--- config.mk ---
export PLATFORM = asap7
export DESIGN_NAME = muldiv_seq
export DESIGN_NICKNAME = d
export VERILOG_FILES = /design/src/rtl/muldiv_seq_pkg.sv /design/src/rtl/muldiv_fixup.sv /design/src/rtl/muldiv_seq.sv
export SDC_FILE = /design/constraint.sdc
export NUM_CORES = 1
export LEC_CHECK = 0
export ABC_CLOCK_PERIOD_IN_PS = 1090
export BUFFER_PORTS_ARGS = -buffer_cell BUFx4_ASAP7_75t_R
export CORE_ASPECT_RATIO = 1.1
export CORE_UTILIZATION = 35
export CORNER = TC
export DETAILED_ROUTE_END_ITERATION = 12
export PLACE_DENSITY = 0.56
export SETUP_SLACK_MARGIN = 50.0
export SYNTH_ARGS = -nofsm -noshare
export SYNTH_HDL_FRONTEND = slang
export SYNTH_SLANG_ARGS = --single-unit
--- constraint.sdc ---
# times in ps, capacitances in fF
create_clock -name clock -period 1090 [get_ports clock]
set_input_delay 0 -clock clock [delete_from_list [all_inputs] [get_ports clock]]
set_output_delay 0 -clock clock [all_outputs]
set_load 0.5 [all_outputs]
--- src/rtl/muldiv_seq_pkg.sv ---
// Shared constants and types for the iterative M-extension unit.
package muldiv_seq_pkg;

  localparam logic [2:0] FUNCT3_ALU_MUL    = 3'b000;
  localparam logic [2:0] FUNCT3_ALU_MULH   = 3'b001;
  localparam logic [2:0] FUNCT3_ALU_MULHSU = 3'b010;
  localparam logic [2:0] FUNCT3_ALU_MULHU  = 3'b011;
  localparam logic [2:0] FUNCT3_ALU_DIV    = 3'b100;
  localparam logic [2:0] FUNCT3_ALU_DIVU   = 3'b101;
  localparam logic [2:0] FUNCT3_ALU_REM    = 3'b110;
  localparam logic [2:0] FUNCT3_ALU_REMU   = 3'b111;

  typedef enum logic [1:0] {IDLE, CALC, FIXUP, DONE} muldiv_state_t;

  // Operand signedness per op; MUL low half is sign-agnostic so it runs unsigned.
  function automatic logic op_a_signed(input logic [2:0] f);
    return (f == FUNCT3_ALU_MULH) || (f == FUNCT3_ALU_MULHSU) ||
           (f == FUNCT3_ALU_DIV)  || (f == FUNCT3_ALU_REM);
  endfunction

  function automatic logic op_b_signed(input logic [2:0] f);
    return (f == FUNCT3_ALU_MULH) || (f == FUNCT3_ALU_DIV) || (f == FUNCT3_ALU_REM);
  endfunction

endpackage

--- src/rtl/muldiv_fixup.sv ---
// Sign correction of the unsigned core result and final result select.
module muldiv_fixup
  import muldiv_seq_pkg::*;
#(
  parameter int unsigned XLEN = 32
) (
  input  logic [2:0]        funct3_i,
  input  logic              sign_a_i,
  input  logic              sign_b_i,
  input  logic [2*XLEN-1:0] acc_i,
  output logic [XLEN-1:0]   result_c_o
);

  logic [2*XLEN-1:0] prod;
  logic [XLEN-1:0]   quot;
  logic [XLEN-1:0]   rem;

  // Unsigned ops never record sign flags, so negation is a no-op for them.
  assign prod = (sign_a_i ^ sign_b_i) ? -acc_i : acc_i;
  assign quot = (sign_a_i ^ sign_b_i) ? -acc_i[XLEN-1:0] : acc_i[XLEN-1:0];
  assign rem  = sign_a_i ? -acc_i[2*XLEN-1:XLEN] : acc_i[2*XLEN-1:XLEN];

  always_comb begin
    result_c_o = '0;
    unique case (funct3_i)
      FUNCT3_ALU_MUL:                                       result_c_o = prod[XLEN-1:0];
      FUNCT3_ALU_MULH, FUNCT3_ALU_MULHSU, FUNCT3_ALU_MULHU: result_c_o = prod[2*XLEN-1:XLEN];
      FUNCT3_ALU_DIV, FUNCT3_ALU_DIVU:                      result_c_o = quot;
      default:                                              result_c_o = rem;
    endcase
  end

endmodule

--- src/rtl/muldiv_seq.sv ---
// Iterative RV M-extension unit: radix-2 shift-add multiply, restoring divide.
module muldiv_seq
  import muldiv_seq_pkg::*;
#(
  parameter int unsigned XLEN = 32
) (
  input  logic            clock,
  input  logic            reset_n,
  input  logic            flush,
  input  logic            in_valid,
  output logic            in_ready,
  input  logic [2:0]      in_funct3,
  input  logic [XLEN-1:0] in_op_a,
  input  logic [XLEN-1:0] in_op_b,
  output logic            out_valid,
  input  logic            out_ready,
  output logic [XLEN-1:0] out_result,
  output logic            busy
);

  localparam int unsigned     CNT_W   = $clog2(XLEN) + 1;
  localparam logic [XLEN-1:0] MIN_INT = {1'b1, {(XLEN-1){1'b0}}};

  muldiv_state_t     state_q, state_d;
  logic [2:0]        funct3_q, funct3_d;
  logic              sign_a_q, sign_a_d, sign_b_q, sign_b_d;
  logic [XLEN-1:0]   mcand_q, mcand_d;
  logic [2*XLEN-1:0] acc_q, acc_d;
  logic [CNT_W-1:0]  cnt_q, cnt_d;
  logic              out_valid_q, out_valid_d;
  logic [XLEN-1:0]   result_q, result_d;
  logic              in_ready_q, in_ready_d;
  logic              busy_q, busy_d;

  // Request decode: magnitudes and special cases resolved at accept.
  logic            a_neg, b_neg, div_zero, div_ovf;
  logic [XLEN-1:0] abs_a, abs_b;

  assign a_neg    = op_a_signed(in_funct3) & in_op_a[XLEN-1];
  assign b_neg    = op_b_signed(in_funct3) & in_op_b[XLEN-1];
  assign abs_a    = a_neg ? -in_op_a : in_op_a;
  assign abs_b    = b_neg ? -in_op_b : in_op_b;
  assign div_zero = in_funct3[2] && (in_op_b == '0);
  assign div_ovf  = ((in_funct3 == FUNCT3_ALU_DIV) || (in_funct3 == FUNCT3_ALU_REM)) &&
                    (in_op_a == MIN_INT) && (in_op_b == '1);

  // One iteration step; acc holds product:multiplier or remainder:quotient.
  logic [XLEN-1:0] acc_hi, acc_lo, rem_sub;
  logic [XLEN:0]   mul_sum, rem_sh;
  logic            div_fit;

  assign acc_hi  = acc_q[2*XLEN-1:XLEN];
  assign acc_lo  = acc_q[XLEN-1:0];
  assign mul_sum = {1'b0, acc_hi} + (acc_lo[0] ? {1'b0, mcand_q} : '0);
  assign rem_sh  = {acc_hi, acc_lo[XLEN-1]};
  assign div_fit = rem_sh >= {1'b0, mcand_q};
  assign rem_sub = XLEN'(rem_sh - {1'b0, mcand_q});

  logic [XLEN-1:0] fix_result;

  muldiv_fixup #(.XLEN(XLEN)) u_fixup (
    .funct3_i   (funct3_q),
    .sign_a_i   (sign_a_q),
    .sign_b_i   (sign_b_q),
    .acc_i      (acc_q),
    .result_c_o (fix_result)
  );

  always_comb begin
    state_d     = state_q;
    funct3_d    = funct3_q;
    sign_a_d    = sign_a_q;
    sign_b_d    = sign_b_q;
    mcand_d     = mcand_q;
    acc_d       = acc_q;
    cnt_d       = cnt_q;
    out_valid_d = out_valid_q;
    result_d    = result_q;

    unique case (state_q)
      IDLE: begin
        if (in_valid && !flush) begin
          funct3_d = in_funct3;
          sign_a_d = a_neg;
          sign_b_d = b_neg;
          cnt_d    = CNT_W'(XLEN);
          if (in_funct3[2]) begin
            acc_d   = {{XLEN{1'b0}}, abs_a};
            mcand_d = abs_b;
          end else begin
            acc_d   = {{XLEN{1'b0}}, abs_b};
            mcand_d = abs_a;
          end
          if (div_zero) begin
            state_d     = DONE;
            out_valid_d = 1'b1;
            result_d    = in_funct3[1] ? in_op_a : '1;
          end else if (div_ovf) begin
            state_d     = DONE;
            out_valid_d = 1'b1;
            result_d    = in_funct3[1] ? '0 : MIN_INT;
          end else begin
            state_d = CALC;
          end
        end
      end
      CALC: begin
        cnt_d = cnt_q - CNT_W'(1);
        if (funct3_q[2]) begin
          acc_d = {div_fit ? rem_sub : rem_sh[XLEN-1:0], acc_lo[XLEN-2:0], div_fit};
        end else begin
          acc_d = {mul_sum, acc_lo[XLEN-1:1]};
        end
        if (cnt_q == CNT_W'(1)) state_d = FIXUP;
      end
      FIXUP: begin
        state_d     = DONE;
        out_valid_d = 1'b1;
        result_d    = fix_result;
      end
      DONE: begin
        if (out_ready) begin
          state_d     = IDLE;
          out_valid_d = 1'b0;
        end
      end
      default: state_d = IDLE;
    endcase

    // A pipeline kill discards the op from any state, including a pending handshake.
    if (flush) begin
      state_d     = IDLE;
      out_valid_d = 1'b0;
      result_d    = result_q;
    end

    in_ready_d = (state_d == IDLE);
    busy_d     = (state_d != IDLE);
  end

  always_ff @(posedge clock or negedge reset_n) begin
    if (!reset_n) begin
      state_q     <= IDLE;
      funct3_q    <= '0;
      sign_a_q    <= 1'b0;
      sign_b_q    <= 1'b0;
      mcand_q     <= '0;
      acc_q       <= '0;
      cnt_q       <= '0;
      out_valid_q <= 1'b0;
      result_q    <= '0;
      in_ready_q  <= 1'b1;
      busy_q      <= 1'b0;
    end else begin
      state_q     <= state_d;
      funct3_q    <= funct3_d;
      sign_a_q    <= sign_a_d;
      sign_b_q    <= sign_b_d;
      mcand_q     <= mcand_d;
      acc_q       <= acc_d;
      cnt_q       <= cnt_d;
      out_valid_q <= out_valid_d;
      result_q    <= result_d;
      in_ready_q  <= in_ready_d;
      busy_q      <= busy_d;
    end
  end

  assign in_ready   = in_ready_q;
  assign busy       = busy_q;
  assign out_valid  = out_valid_q;
  assign out_result = result_q;

endmodule

; Word-level counts from Yosys, hierarchy flattened
; Cells that the tools add are included.
[totals]
rom_bits = 0
ff_bits = 144
latchBits = 0
memories = 0
mem_bits_rw = 0
elab_cells = 103
[op_classes]
n_eq_ne = 20
mul = 0
muxes = 34
n_reduce_logical = 25
magnitude_cmp = 1
div_mod_pow = 0
n_addsub = 8
n_bitwise = 4
shifts = 0
[ops]
columns = operator, count
row1 = $mux W32, 13
row2 = $mux W64, 3
row3 = $neg A32 Y32, 4
row4 = $pmux W64 S2, 1
row5 = $pmux W32 S3, 1
row6 = $eq A32 B32 Y1 const B, 2
row7 = $neg A64 Y64, 1
row8 = $pmux W32 S2, 1
row9 = $add A32 B32 Y33, 1
row10 = $ge A33 B32 Y1, 1
row11 = $logic_not A32 Y1, 1
row12 = $sub A32 B32 Y32, 1
row13 = $eq A3 B3 Y1 const B, 4
row14 = $mux W2, 6
row15 = $pmux W6 S2, 1
row16 = $eq A3 B2 Y1 const B, 3
row17 = $ne A3 B3 Y1 const B, 3
row18 = $pmux W2 S4, 1
row19 = $reduce_and A4 Y1, 2
row20 = $eq A3 B1 Y1 const B, 2
row21 = $eq A6 B1 Y1 const B, 1
row22 = $logic_or A1 B1 Y1, 6
row23 = $mux W6, 1
row24 = $reduce_bool A2 Y1, 3
row25 = other kinds (18), 29

; Logic depth before layout (Yosys ltp)
; Gate-level depths: netlist (run 1).
[depth]
depth_word = 10
depth_mapped = 18
depth_no_buf = 12

; Hierarchy
; From an unflattened synthesis (run 1), not the netlist that was laid out.
[unflattened]
hier_cells = 2292
hier_area_um2 = 276.349
[modules_own_cells]
columns = mod, instances, cells_each, area_each_um2, seq_area_each_um2
row1 = muldiv_seq, 1, 1875, 229.460, 54.588
row2 = muldiv_fixup, 1, 417, 46.889, 0.000

; Worst setup path after synthesis (run 1)
; Ideal clock, no wire load.
[synth_timing]
path_kind = register -> register
startpoint = register acc_q[0]
endpoint = register acc_q[63]
path_buffers = 6
setup_ps = 26.7
slack_ps = 440.1
arrival_ps = 623.1
period_less_slack_ps = 649.9
stages_incl_launch_ff = 19
cell_sequence = DFFASRHQNx1 -> BUFx2 -> BUFx2 -> BUFx2 -> BUFx2 -> BUFx2 -> BUFx2 -> OR2x2 -> FAx1 -> INVx1 -> OR4x1 -> OA21x2 -> AO21x1 -> AO21x1 -> OA211x2 -> OA21x2 -> OR4x1 -> OA211x2 -> AOI211x1
[synth_via]
elab_chain_cells = 4
[synth_lines]
columns = element, line
row1 = start: declaration, muldiv_seq.sv:28  ; logic [2*XLEN-1:0] acc_q, acc_d;
row2 = start signal: assignment, muldiv_seq.sv:148  ; acc_q <= '0;
row3 = start signal: assignment, muldiv_seq.sv:160  ; acc_q <= acc_d;
row4 = $mux W32, muldiv_seq.sv:54  ; assign mul_sum = {1'b0, acc_hi} + (acc_lo[0] ? {1'b0, mcand_q} : '0);
row5 = $add A32 B32 Y33, muldiv_seq.sv:54
row6 = $mux W64, muldiv_seq.sv:109  ; if (funct3_q[2]) begin
row7 = $pmux W64 S2, muldiv_seq.sv:80  ; unique case (state_q)
; No other way between the ends.
; A chain may end at the register's enable or synchronous reset.

; Worst setup path after layout (run 1)
; Ends and elaborated chain as after synthesis.

==> key figures, run 1 <==
Floorplanning
  – Row count: between 100 and 150
  – Core area: around 770 µm²
  – Die extent in y: 31.2 µm
  – Initial Utilization: between 30 and 40%
  – Die W: 28.6 µm
  – Die footprint: between 800 and 900 µm²
  – I/O Pins: between 100 and 150

Timing
  – Final TNS setup: 0 ps
  – Final hold violations: 0
  – Final Setup Violations: 0
  – Unrepaired setup endpoints after global routing: false
  – Post-layout minimum cycle time: 793 ps
  – Final Slew Violations: between 60 and 70
  – Worst Skew: 13.7 ps
  – Tcrit/Tclk final: 72.7%
  – Worst Tran Pin Value: ~400 ps
  – Max Freq: between 1 and 1.5 GHz
  – Slew HR: -23.8%

Route
  – Routed len/inst: ~3.2 µm
  – DRC viols: 0
  – DR pass1 iterations: 4
  – Routed Antenna Nets: 0
  – Routed via count: roughly 24000
  – Iter 0 DRT Violations: 629
  – Wire length after detailed routing: 8.74 mm
  – Vias/cell: 8.56

Critical path
  – Worst setup EP type: register
  – FF-to-FF path depth: 11
  – Reg2reg start: acc_q[0]
  – Cells along the critical path: BUFx6f > INVx1 > OAI21x1 > AND2x2 > AO22x1 > AO21x1 > OA211x2 > OA21x2 > OR4x1 > OA211x2 > AOI211x1
  – Reg2Reg Setup Slack: 297 ps
  – WP buf/inv: 2
  – Critical-path cell with the highest stage delay: INVx1
  – CP dominant cell by count: OA211x2
  – Crit path max fanout: 105
  – Reg-to-Reg End: acc_q[63]
  – WS Path Type: register to register
  – Kind of cell adding the most delay to the critical path: buffers and inverters
  – Startpoint Class: register
  – CP max stage delay: about 220 ps
  – WP data arrival: ~860 ps
  – Worst EP required: approximately 1200 ps

Global route
  – Global Route Usage Sum: a little under an eighth
  – Vias in the first global route: about 20000
  – First-pass GRT wire length: 12.6 mm
  – Overflow after GRT: 0
  – Largest net degree at the start of global routing: around 110

Job
  – Maxcap violations: 0

Placement
  – Post-DP HPWL: ~6.6 mm
  – Final GP Congestion: ~0.63
  – Port bufs: around 110

Synthesis
  – Yosys top cell by area: DFFASRHQNx1
  – Mean Syn Cell Area: between 0.1 and 0.15 µm²
  – Post-Syn Area: between 200 and 300 µm²
  – Post-synth ARST share: 100%
  – Ys Warns: 1
  – Cell count after synthesis: ~2200
  – Register area share after synthesis: roughly a fifth
  – Unique masters post-synth: 43
  – Synth Flop Type: DFFASRHQNx1
  – Yosys top cell area share: between 20% and 30%
  – Top post-synthesis cells by area: DFFASRHQNx1 (20%), XNOR2x2 (15%), AO21x1 (7.5%), OA21x2 (5.1%), BUFx2 (4.9%)
  – Register bit total from synthesis: roughly 140

Layout
  – Post-layout util: between 30% and 40%
  – Share of cells above drive strength 1: between 40% and 50%
  – Layout net count: around 2500
  – Sequential cell area: 54.6 µm²
  – Multi-input combinational cell area: ~200 µm²
  – Area grow syn2layout: 11.3%
  – Diodes inserted: 0
  – Fillcell total: 3875

CTS
  – CTS tree: built
  – Htree depth: 4
  – Clock Tree Buf Depth: 2
  – Clock-pin transition on the worst setup and hold timing paths: ~15 ps
  – Number of post-CTS setup repair buffers: 0
  – Hold_buf cts: 134
  – CTS Buf Count: 17
  – Root buffer cell: BUFx8
  – Sink Count: ~140
  – Worst skew pair latency: 89 ps

Run status
  – Status: finished, violations left
  – Failing checks: slew limit

Power and ir drop
  – Leakage: roughly 230 nW
  – Worst VDD drop: ~0.0022 V
  – PwrDens: 7700 nW/µm²

Min path
  – Hold Path Class: input port to asynchronous set/reset pin
## power by group
group | switching [mW] | internal (mW)
Clock | 0.0848 | 0.124
Combinational | 0.785 | 0.925
Sequential | 0.175 | 0.235
Total | 1.04 | 1.28
## worst reg2reg max path: stages (launching register included)
cell	delay, ps
DFFASRHQNx1	77
BUFx6f	42
INVx1	340
OAI21x1	48
AND2x2	32
AO22x1	27
AO21x1	39
OA211x2	50
OA21x2	31
OR4x1	35
OA211x2	38
AOI211x1	15
## synth_stat cells, drive strengths merged, types with 3 or more instances
cell type / count
XNOR2: 260
AO21: 233
BUF: 187
INV: 145
DFFASRHQN: 144
AND2: 142
OA21: 135
NAND2: 113
AND3: 109
OR3: 89
NOR2: 86
OA211: 86
OR2: 78
AO32: 53
AO221: 48
OR4: 38
AND4: 36
AOI21: 35
MAJ: 35
XOR2: 34
OAI21: 25
OR5: 22
AO22: 18
AND5: 11
AOI211: 11
NOR3: 11
AO211: 8
AO31: 7
OA22: 7
AO222: 6
OA31: 4
OAI22: 4
AOI22: 3
NAND3: 3
## placed cells by master, fill, tap and decap left out, types with 6 or more instances in the layout
| cell type | Yosys | final |
|---|---|---|
| OA211x2 | 86 | 86 |
| OR5x1 | 22 | 22 |
| XNOR2x2 | 260 | 260 |
| AO32x1 | 53 | 53 |
| NOR2x1 | 86 | 86 |
| MAJx2 | 35 | 35 |
| OR2x2 | 78 | 78 |
| AOI211x1 | 11 | 11 |
| OAI21x1 | 25 | 25 |
| XOR2x2 | 34 | 34 |
| NAND2x1 | 113 | 113 |
| OR4x1 | 38 | 38 |
| AO221x1 | 48 | 48 |
| DFFASRHQNx1 | 144 | 144 |
| AND3x1 | 109 | 109 |
| AND5x1 | 11 | 11 |
| AO211x2 | 8 | 8 |
| BUFx4 | 0 | 106 |
| AND4x1 | 36 | 36 |
| NOR3x1 | 10 | 10 |
| AO22x1 | 18 | 18 |
| OA21x2 | 135 | 135 |
| AND2x2 | 141 | 141 |
| AO31x2 | 7 | 7 |
| OA22x2 | 7 | 7 |
| AO21x1 | 233 | 233 |
| BUFx16f | 0 | 16 |
| AO222x2 | 6 | 6 |
| AOI21x1 | 35 | 35 |
| BUFx3 | 5 | 14 |
| INVx1 | 145 | 143 |
| TIEHIx1 | 1 | 144 |
| OR3x1 | 89 | 89 |
| BUFx2 | 182 | 134 |
## worst max path at each step
| stage | from | end | slack, ps | cells after the start |
|---|---|---|---|---|
| 3_3_place_gp | acc_q[0] | acc_q[63] | 444 | 11 |
| 4_1_cts | acc_q[0] | acc_q[61] | 414 | 11 |
| 2_1_floorplan | acc_q[0] | acc_q[63] | 440 | 18 |
| 3_5_place_dp | acc_q[0] | acc_q[63] | 418 | 11 |
| 6_report | acc_q[0] | acc_q[63] | 297 | 11 |
| 5_1_grt | acc_q[0] | acc_q[63] | 346 | 11 |
## sequential cells by signal (all words and copies together) (netlist names)
signal,flops
acc_q,64
busy,1
cnt_q,6
funct3_q,3
in_ready,1
mcand_q,32
out_result,32
out_valid,1
sign_a_q,1
sign_b_q,1
state_q,2
## layout make-up
cell class,instances,area share [%]
Timing Repair Buffer,258,7.43
Multi-Input combinational cell,1758,65.2
Clock buffer,21,2.01
Sequential cell,144,18.0
Tie cell,144,2.08
Inverter,145,2.11
Clock inverter,11,0.578
Tap cell,268,2.58
## metrics by stage
stage | cell area, µm² | hold WS, ps | worst slack [ps] | instances | power [mW]
after CTS | 302 | 0.0317 | 414 | 2748 | 2.31
after global routing | 302 | 0.633 | 346 | 2749 | 2.40
after floorplan | 278 | -26.7 | 440 | 2378 | 1.88
after detailed placement | 285 | 24.1 | 418 | 2582 | 2.08
after global placement | 285 | 24.7 | 444 | 2582 | 2.08
final | 302 | 3.43 | 297 | 2749 | 2.33
## routing by layer
metal  vias up  routed length (µm)  global-route usage, %
M1        8268                   -                      -
M7           -                   0                      0
M4         151                 797                   2.38
M5           2                 247                   2.74
M6           0                   5                      0
M3        1621                4390                   24.0
M2       13500                3300                   26.6
## logic make-up (layout without fill, tap and decap cells)
group,Yosys count,in the layout,synth area share (%)
other,1,144,0.0161
AO/OA/AOI/OAI,689,689,28.4
AND/OR/NAND/NOR,738,738,25.0
flip-flops,144,144,20.1
buffers and inverters,332,435,7.38
adder cells (fa/ha/maj),37,37,1.84
XOR/XNOR,294,294,17.4
Note: power is estimated with default switching activity, not from simulation.
==> run 2: changes to the inputs <==
Settings changed: ABC_AREA set to 1, ABC_CLOCK_PERIOD_IN_PS 1090 to 720, PLACE_DENSITY 0.56 to 0.57.
Clock period 1090 ps to 720 ps, I/O delays scaled along.
==> key figures, run 2 <==
Layout
  – Max reg flops: 64 (unchanged)
  – Post-layout util: 38.8% (-0.70 points)
  – Layout net count: 3396 (+34%)
  – Share of cells above drive strength 1: 26.3% (-18 points)
  – Largest Register: acc_q
  – Area grow syn2layout: 10.0%
  – Diodes inserted: 0 (unchanged)
  – Commonest non-fill, non-tap cell in the layout: NAND2x1
  – Most frequent cells in the layout: NAND2x1 (377), INVx1 (332), NOR2x1 (318)

CTS
  – Worst skew pair latency: 89 ps (about the same)
  – Htree depth: 4 (unchanged)
  – Number of post-CTS setup repair buffers: 0 (unchanged)
  – Clock-pin transition on the worst setup and hold timing paths: 14 ps (about the same)
  – CTS tree: built
  – Sink Count: 144 (unchanged)
  – CTS Buf Count: 17 (unchanged)
  – Clock Tree Buf Depth: 2 (unchanged)
  – Root buffer cell: BUFx8

Critical path
  – Worst setup EP type: register
  – Critical path endpoint: acc_q[61]
  – Cells along the critical path: INVx2 > AND3x1 > NOR2x1 > NAND2x1 > NOR2x1 > NAND2x1 > NOR2x1 > OAI21x1 > NAND3x1 > AOI21x1 > AOI21x1 > OAI21x1
  – CP dominant cell by count: NOR2x1
  – Reg2reg start: acc_q[0]
  – WP buf/inv: 1 (-1)
  – Stages on the worst setup path: 12 (+1)
  – CP startpoint: acc_q[0]
  – Worst EP required: 781 ps (-373 ps)
  – Reg-to-Reg End: acc_q[61]
  – Reg2Reg Setup Slack: 190 ps (-107 ps)
  – Critical-path cell with the highest stage delay: DFFASRHQNx1
  – Kind of cell adding the most delay to the critical path: simple AND/OR/NAND/NOR gates
  – WS Path Type: register to register
  – Crit path max fanout: 24 (-77%)
  – CP max stage delay: 123 ps (-97 ps)
  – FF-to-FF path depth: 12 (+1)
  – Startpoint Class: register
  – WP data arrival: 591 ps (-266 ps)

Timing
  – Post-layout minimum cycle time: 530 ps (-263 ps)
  – Worst Tran Pin Value: 259 ps (-137 ps)
  – Slew HR: 19.0% (+43 points)
  – Worst Skew: 10.8 ps (-2.88 ps)
  – Unrepaired setup endpoints after global routing: false
  – Final TNS setup: 0 ps (unchanged)
  – Tcrit/Tclk final: 73.6% (+0.88 points)
  – Final hold violations: 0 (unchanged)
  – Final Slew Violations: 0 (-100%)
  – Max Freq: 1.89 GHz (+50%)
  – Final Setup Violations: 0 (unchanged)

Power and ir drop
  – Gate power share: 73.2% (-0.2 points)
  – Internal cell power: 1.41 mW (+9.6%)
  – P_sw: 1.70 mW (+62%)
  – Switching part of the total: 54.7% (+9.8 points)
  – Clk pwr share: 9.8% (+0.9 points)
  – Leakage: 277 nW (+19%)
  – PwrDens: 8350 nW/µm² (+8.4%)
  – Worst VDD drop: 0.00439 V (+98%)
  – Post-layout power: 3.10 mW (+33%)
  – Flop pwr share: 17.0% (-0.6 points)

Synthesis
  – Compound-Gate Fraction of Synth Area: 31.1% (+2.7 points)
  – Cell count after synthesis: 3006 (+34%)
  – Post-synth top cells: NAND2x1 (377), INVx1 (335), NOR2x1 (318), AOI21x1 (294), OAI21x1 (288)
  – Post-synthesis adder-cell area fraction: 0.198% (-1.6 points)
  – XOR/XNOR Fraction of Synth Area: 8.78% (-8.6 points)
  – Synth Flop Type: DFFASRHQNx1
  – Yosys top cell area share: 16.2% (-3.9 points)
  – Yosys top cell by area: DFFASRHQNx1
  – Register bit total from synthesis: 144 (unchanged)
  – Unique masters post-synth: 48 (+12%)
  – Simple-gate portion of the synthesized area: 34.5% (+9.5 points)
  – Ys Warns: 1 (unchanged)
  – Top post-synthesis cells by area: DFFASRHQNx1 (16%), AOI21x1 (10%), OAI21x1 (9.9%), NAND2x1 (9.8%), NOR2x1 (8.2%)
  – Largest family of logic cells by synthesized area: simple AND/OR/NAND/NOR gates
  – Post-synth ARST share: 100% (unchanged)
  – Register area share after synthesis: 16.2% (-3.9 points)
  – Post-Syn Area: 338 µm² (+24%)
  – Mean Syn Cell Area: 0.112 µm² (-7.6%)
  – Most frequent cell after synthesis: NAND2x1

Route
  – DRC viols: 0 (unchanged)
  – DR pass1 iterations: 4 (unchanged)
  – Routed len/inst: 3.05 µm (-4.1%)
  – Iter 0 DRT Violations: 448 (-29%)
  – Routed Antenna Nets: 0 (unchanged)
  – Wire length after detailed routing: 11.1 mm (+27%)
  – Routed via count: 28400 (+20%)
  – Vias/cell: 7.80 (-8.9%)

Floorplanning
  – Die footprint: 1090 µm² (+23%)
  – Initial Utilization: 35.2% (-0.23 points)
  – Die extent in y: 34.6 µm (+11%)
  – Core area: 959 µm² (+25%)
  – Row count: 120 (+12%)
  – I/O Pins: 107 (unchanged)
  – Die W: 31.6 µm (+11%)

Placement
  – Post-DP HPWL: 9.06 mm (+38%)
  – Port bufs: 106 (unchanged)
  – Final GP Congestion: 0.647 (+3.3%)

Global route
  – Most Crowded Layer GR: M2
  – Overflow after GRT: 0 (unchanged)
  – Vias in the first global route: 24600 (+22%)
  – Global Route Usage Sum: 12.0% (+0.53 points)
  – Largest net degree at the start of global routing: 75 (-29%)
  – First-pass GRT wire length: 15.8 mm (+25%)
  – Grt M4 use: 2.19% (-0.19 points)
  – GR Layer Usage M3: 26.3% (+2.3 points)
  – M2 usage: 26.6% (+0.062 points)

Run status
  – Status: finished, final reports clean

Min path
  – Hold Path Class: input port to register

Job
  – Maxcap violations: 0 (unchanged)
==> run 2: changes by cell type after synthesis, sizes merged, moves of 121 or more <==
cell   change
XNOR2    -230
AOI21    +259
OAI21    +263
XOR2     +121
NOR2     +268
INV      +219
NAND2    +297
==> run 2: layout make-up <==
| cell class | instances | area [µm²] |
|---|---|---|
| fill | 5149 | 587 |
| clock buffer | 20 | 5.76 |
| clock inverter | 12 | 1.63 |
| inverter | 364 | 16.5 |
| tap | 301 | 8.78 |
| sequential | 144 | 54.6 |
| multi-input combinational | 2339 | 252 |
| tie | 144 | 6.30 |
| timing repair buffer | 312 | 26.3 |
==> run 2: per-layer routing <==
layer	share of wire, %	wire length [µm]	vias up
M1	-	-	10400
M2	37	4100	16200
M3	52	5770	1634
M4	7.7	851	158
M5	3.1	347	2
M6	0	0	2
M7	0.063	7	-
==> run 2: worst min path at each step <==
| stage | startpoint | endpoint | depth (start not counted) |
|---|---|---|---|
| after floorplan | reset_n | in_ready | 0 |
| final | in_op_a[24] | mcand_q[24] | 5 |
| after global placement | reset_n | mcand_q[4] | 1 |
| after CTS | out_ready | out_valid | 7 |
| after detailed placement | reset_n | mcand_q[4] | 1 |
| after global routing | in_op_a[9] | out_result[9] | 5 |
==> run 2: kinds of logic after synthesis <==
logic type      Yosys count
compound gates          942
other cells               1
simple gates           1208
buf+inv                 522
xor+xnor                185
flops                   144
fa+ha+maj                 4
==> run 2: worst register-to-register path: stages, from the launching register on <==
cell	delay, ps
DFFASRHQNx1	123
INVx2	102
AND3x1	55
NOR2x1	25
NAND2x1	35
NOR2x1	28
NAND2x1	30
NOR2x1	21
OAI21x1	14
NAND3x1	14
AOI21x1	24
AOI21x1	21
OAI21x1	15
==> run 2: power groups by stage <==
stage / clock network [mW] / logic [mW] / registers, mW
2_1_floorplan: 0 / 2.08 / 0.403
3_5_place_dp: 0 / 2.22 / 0.524
5_1_grt: 0.316 / 2.35 / 0.529
6_report: 0.304 / 2.27 / 0.526
3_3_place_gp: 0 / 2.22 / 0.523
4_1_cts: 0.306 / 2.25 / 0.520
==> run 2: repair_timing <==
action | 4_1_cts | 5_1_grt
endpoints found under the hold margin | 140 | 1
hold buffers | 176 | 1
gates resized for setup | 0 | 0
==> run 2: per-stage QoR <==
stage | area [µm²] | worst slack (ps) | hold slack, ps | std cells
finish | 372 | 190 | 7.16 | 3636
global route | 372 | 180 | 1.63 | 3636
CTS | 372 | 198 | 0.445 | 3635
detailed placement | 352 | 202 | 20.6 | 3427
global placement | 352 | 206 | 19.7 | 3427
floorplan | 344 | 303 | -26.7 | 3149
==> run 3: changes to the inputs <==
Settings changed: ABC_AREA 1 to 0, ABC_CLOCK_PERIOD_IN_PS 720 to 440, PLACE_DENSITY 0.57 to 0.58.
Clock period 720 ps to 440 ps, I/O delays scaled along.
==> key figures, run 3 (synthesis gave the netlist of run 1 again) <==
Timing
  – Unrepaired setup endpoints after global routing: true
  – Final hold violations: 0 (unchanged)
  – Worst Skew: 8.71 ps (-2.09 ps)
  – Slew HR: 38.4% (+19 points)
  – Final Setup Violations: 25 (+25)
  – Worst Tran Pin Value: 197 ps (-62.1 ps)
  – Final WS setup: -30.0 ps (-220 ps)
  – Tcrit/Tclk final: 107% (+33 points)
  – Final Slew Violations: 0 (unchanged)
  – Post-layout minimum cycle time: 470 ps (-60.0 ps)
  – Max Freq: 2.13 GHz (+13%)
  – Final TNS setup: -357 ps (-357 ps)

Placement
  – Final GP Congestion: 0.633 (-2.2%)
  – Port bufs: 106 (unchanged)
  – Post-DP HPWL: 7.01 mm (-23%)
  – Post-place instance area: 310 µm² (-12%)

Global route
  – Largest net degree at the start of global routing: 64 (-15%)
  – Overflow after GRT: 0 (unchanged)
  – Global Route Usage Sum: 12.0% (about the same)
  – Vias in the first global route: 21900 (-11%)
  – First-pass GRT wire length: 13.1 mm (-17%)

Power and ir drop
  – Flop pwr share: 11.1% (-5.9 points)
  – Worst VDD drop: 0.00602 V (+37%)
  – PwrDens: 19300 nW/µm² (+130%)
  – Leakage: 289 nW (+4.5%)
  – Internal cell power: 3.75 mW (+170%)
  – Gate power share: 80.8% (+7.6 points)
  – Switching part of the total: 42.8% (-12 points)
  – P_sw: 2.81 mW (+66%)
  – Clk pwr share: 8.0% (-1.8 points)

CTS
  – Root buffer cell: BUFx8
  – Worst skew pair latency: 86 ps (-3 ps)
  – Htree depth: 4 (unchanged)
  – Sink Count: 144 (unchanged)
  – CTS tree: built
  – Clock Tree Buf Depth: 2 (unchanged)
  – Clock-pin transition on the worst setup and hold timing paths: 15 ps (+2 ps)
  – CTS Buf Count: 17 (unchanged)

Route
  – DR pass1 iterations: 4 (unchanged)
  – Iter 0 DRT Violations: 688 (+54%)
  – Routed via count: 24800 (-13%)
  – Routed Antenna Nets: 0 (unchanged)
  – Vias/cell: 8.09 (+3.7%)
  – M2 WL: 3.24 mm (-21%)
  – Detail Route M4 WL: 936 µm (+10%)
  – WL M3: 4.71 mm (-18%)
  – DRC viols: 0 (unchanged)
  – Routed len/inst: 2.97 µm (-2.5%)
  – Wire length after detailed routing: 9.12 mm (-18%)

Layout
  – Share of cells above drive strength 1: 52.2% (+26 points)
  – Layout net count: 2859 (-16%)
  – Design Area, Final: 340 µm² (-8.7%)
  – Area grow syn2layout: 24.9%
  – Largest Register: acc_q
  – Commonest non-fill, non-tap cell in the layout: BUFx3
  – Max reg flops: 64 (unchanged)
  – Diodes inserted: 0 (unchanged)
  – Most frequent cells in the layout: BUFx3 (276), XNOR2x2 (260), AO21x1 (230)

Floorplanning
  – Die extent in y: 31.2 µm (-9.7%)
  – Die W: 28.6 µm (-9.7%)
  – Core area: 766 µm² (-20%)
  – Die footprint: 892 µm² (-18%)
  – Row count: 107 (-11%)
  – Initial Utilization: 35.5% (+0.23 points)
  – I/O Pins: 107 (unchanged)

Min path
  – Hold Path Class: input port to register
  – Number of cells on the worst hold path: 5 (unchanged)

Critical path
  – WS Path Type: register to register
  – FF-to-FF path depth: 13 (+1)
  – Worst setup EP type: register
  – Crit path max fanout: 4 (-83%)
  – Startpoint Class: register
  – Worst EP required: 504 ps (-278 ps)
  – WP data arrival: 534 ps (-58 ps)

Run status
  – Failing checks: setup timing
  – Status: finished, violations left

Job
  – Maxcap violations: 0 (unchanged)
## run 3: changes by cell type in the layout (fill, tap and decap cells not counted), sizes merged, moves of 52 or more
| cell | change |
|---|---|
| NAND2 | -297 |
| XNOR2 | +230 |
| NOR2 | -268 |
| OA211 | +84 |
| INV | -221 |
| AO32 | +52 |
| OAI21 | -263 |
| OA21 | +55 |
| BUF | +260 |
| AOI21 | -259 |
| XOR2 | -121 |
| NAND3 | -64 |
| OR2 | +61 |
## run 3: final timing paths
path	from	end	slack, ps
max	acc_q[0]	acc_q[55]	-30
min	in_op_b[16]	mcand_q[16]	2
max reg2reg	acc_q[0]	acc_q[55]	-30
min reg2reg	out_result[15]	out_result[15]	59
max in group asynchronous	reset_n	in_ready	357
min in group asynchronous	reset_n	acc_q[40]	8
## run 3: cell type report
class                      instances  area, µm²
sequential                       144       54.6
timing repair buffer             575       55.3
multi-input combinational       1758        200
clock buffer                      17       5.31
inverter                         145       6.50
clock inverter                    15       3.41
fill                            3910        426
tie                              144       6.30
tap                              268       7.81
## run 3: repair_timing
item / CTS / global route
hold endpoints to repair: 123 / 0
hold buffers: 124 / 0
pin swaps: 78 / 45
setup endpoints to repair: 63 / 64
setup buffers: 42 / 9
cloned: 6 / 0
## run 3: critical path, stage by stage, from the launching register on
cell         delay [ps]
DFFASRHQNx1          69
OR3x1                43
FAx1                 34
INVx1                27
OR4x1                38
OA21x2               20
AO21x1               26
AO21x2               29
BUFx3                23
OA211x2              34
OA211x2              33
XNOR2x2              29
AO32x1               24
AO21x1               17
## run 3: power groups by stage
stage	logic, mW	clock network [mW]	registers, mW
3_5_place_dp	4.97	0	0.741
2_1_floorplan	4.01	0	0.708
4_1_cts	5.22	0.532	0.727
5_1_grt	5.46	0.547	0.738
6_report	5.31	0.528	0.729
3_3_place_gp	4.95	0	0.739
## run 3: routing by layer
metal	GRT usage [%]	vias to the layer above
M3	26.1	1765
M5	2.53	2
M7	0	-
M1	-	8901
M4	2.62	156
M6	0	0
M2	26.9	14000
## run 3: per-stage QoR
| stage | setup WS, ps | hold WS [ps] | power [mW] | util, % | std cells |
|---|---|---|---|---|---|
| after detailed placement | -34.5 | 31.8 | 5.71 | 40.5 | 2853 |
| after floorplan | -109 | -26.7 | 4.72 | - | 2378 |
| after global placement | -29.9 | 30.7 | 5.69 | 40.5 | 2853 |
| after CTS | -25.7 | 0.0151 | 6.48 | 44.1 | 3057 |
| after global routing | -39.1 | 3.25 | 6.75 | 44.3 | 3066 |
| final | -30.0 | 2.50 | 6.56 | 44.3 | 3066 |
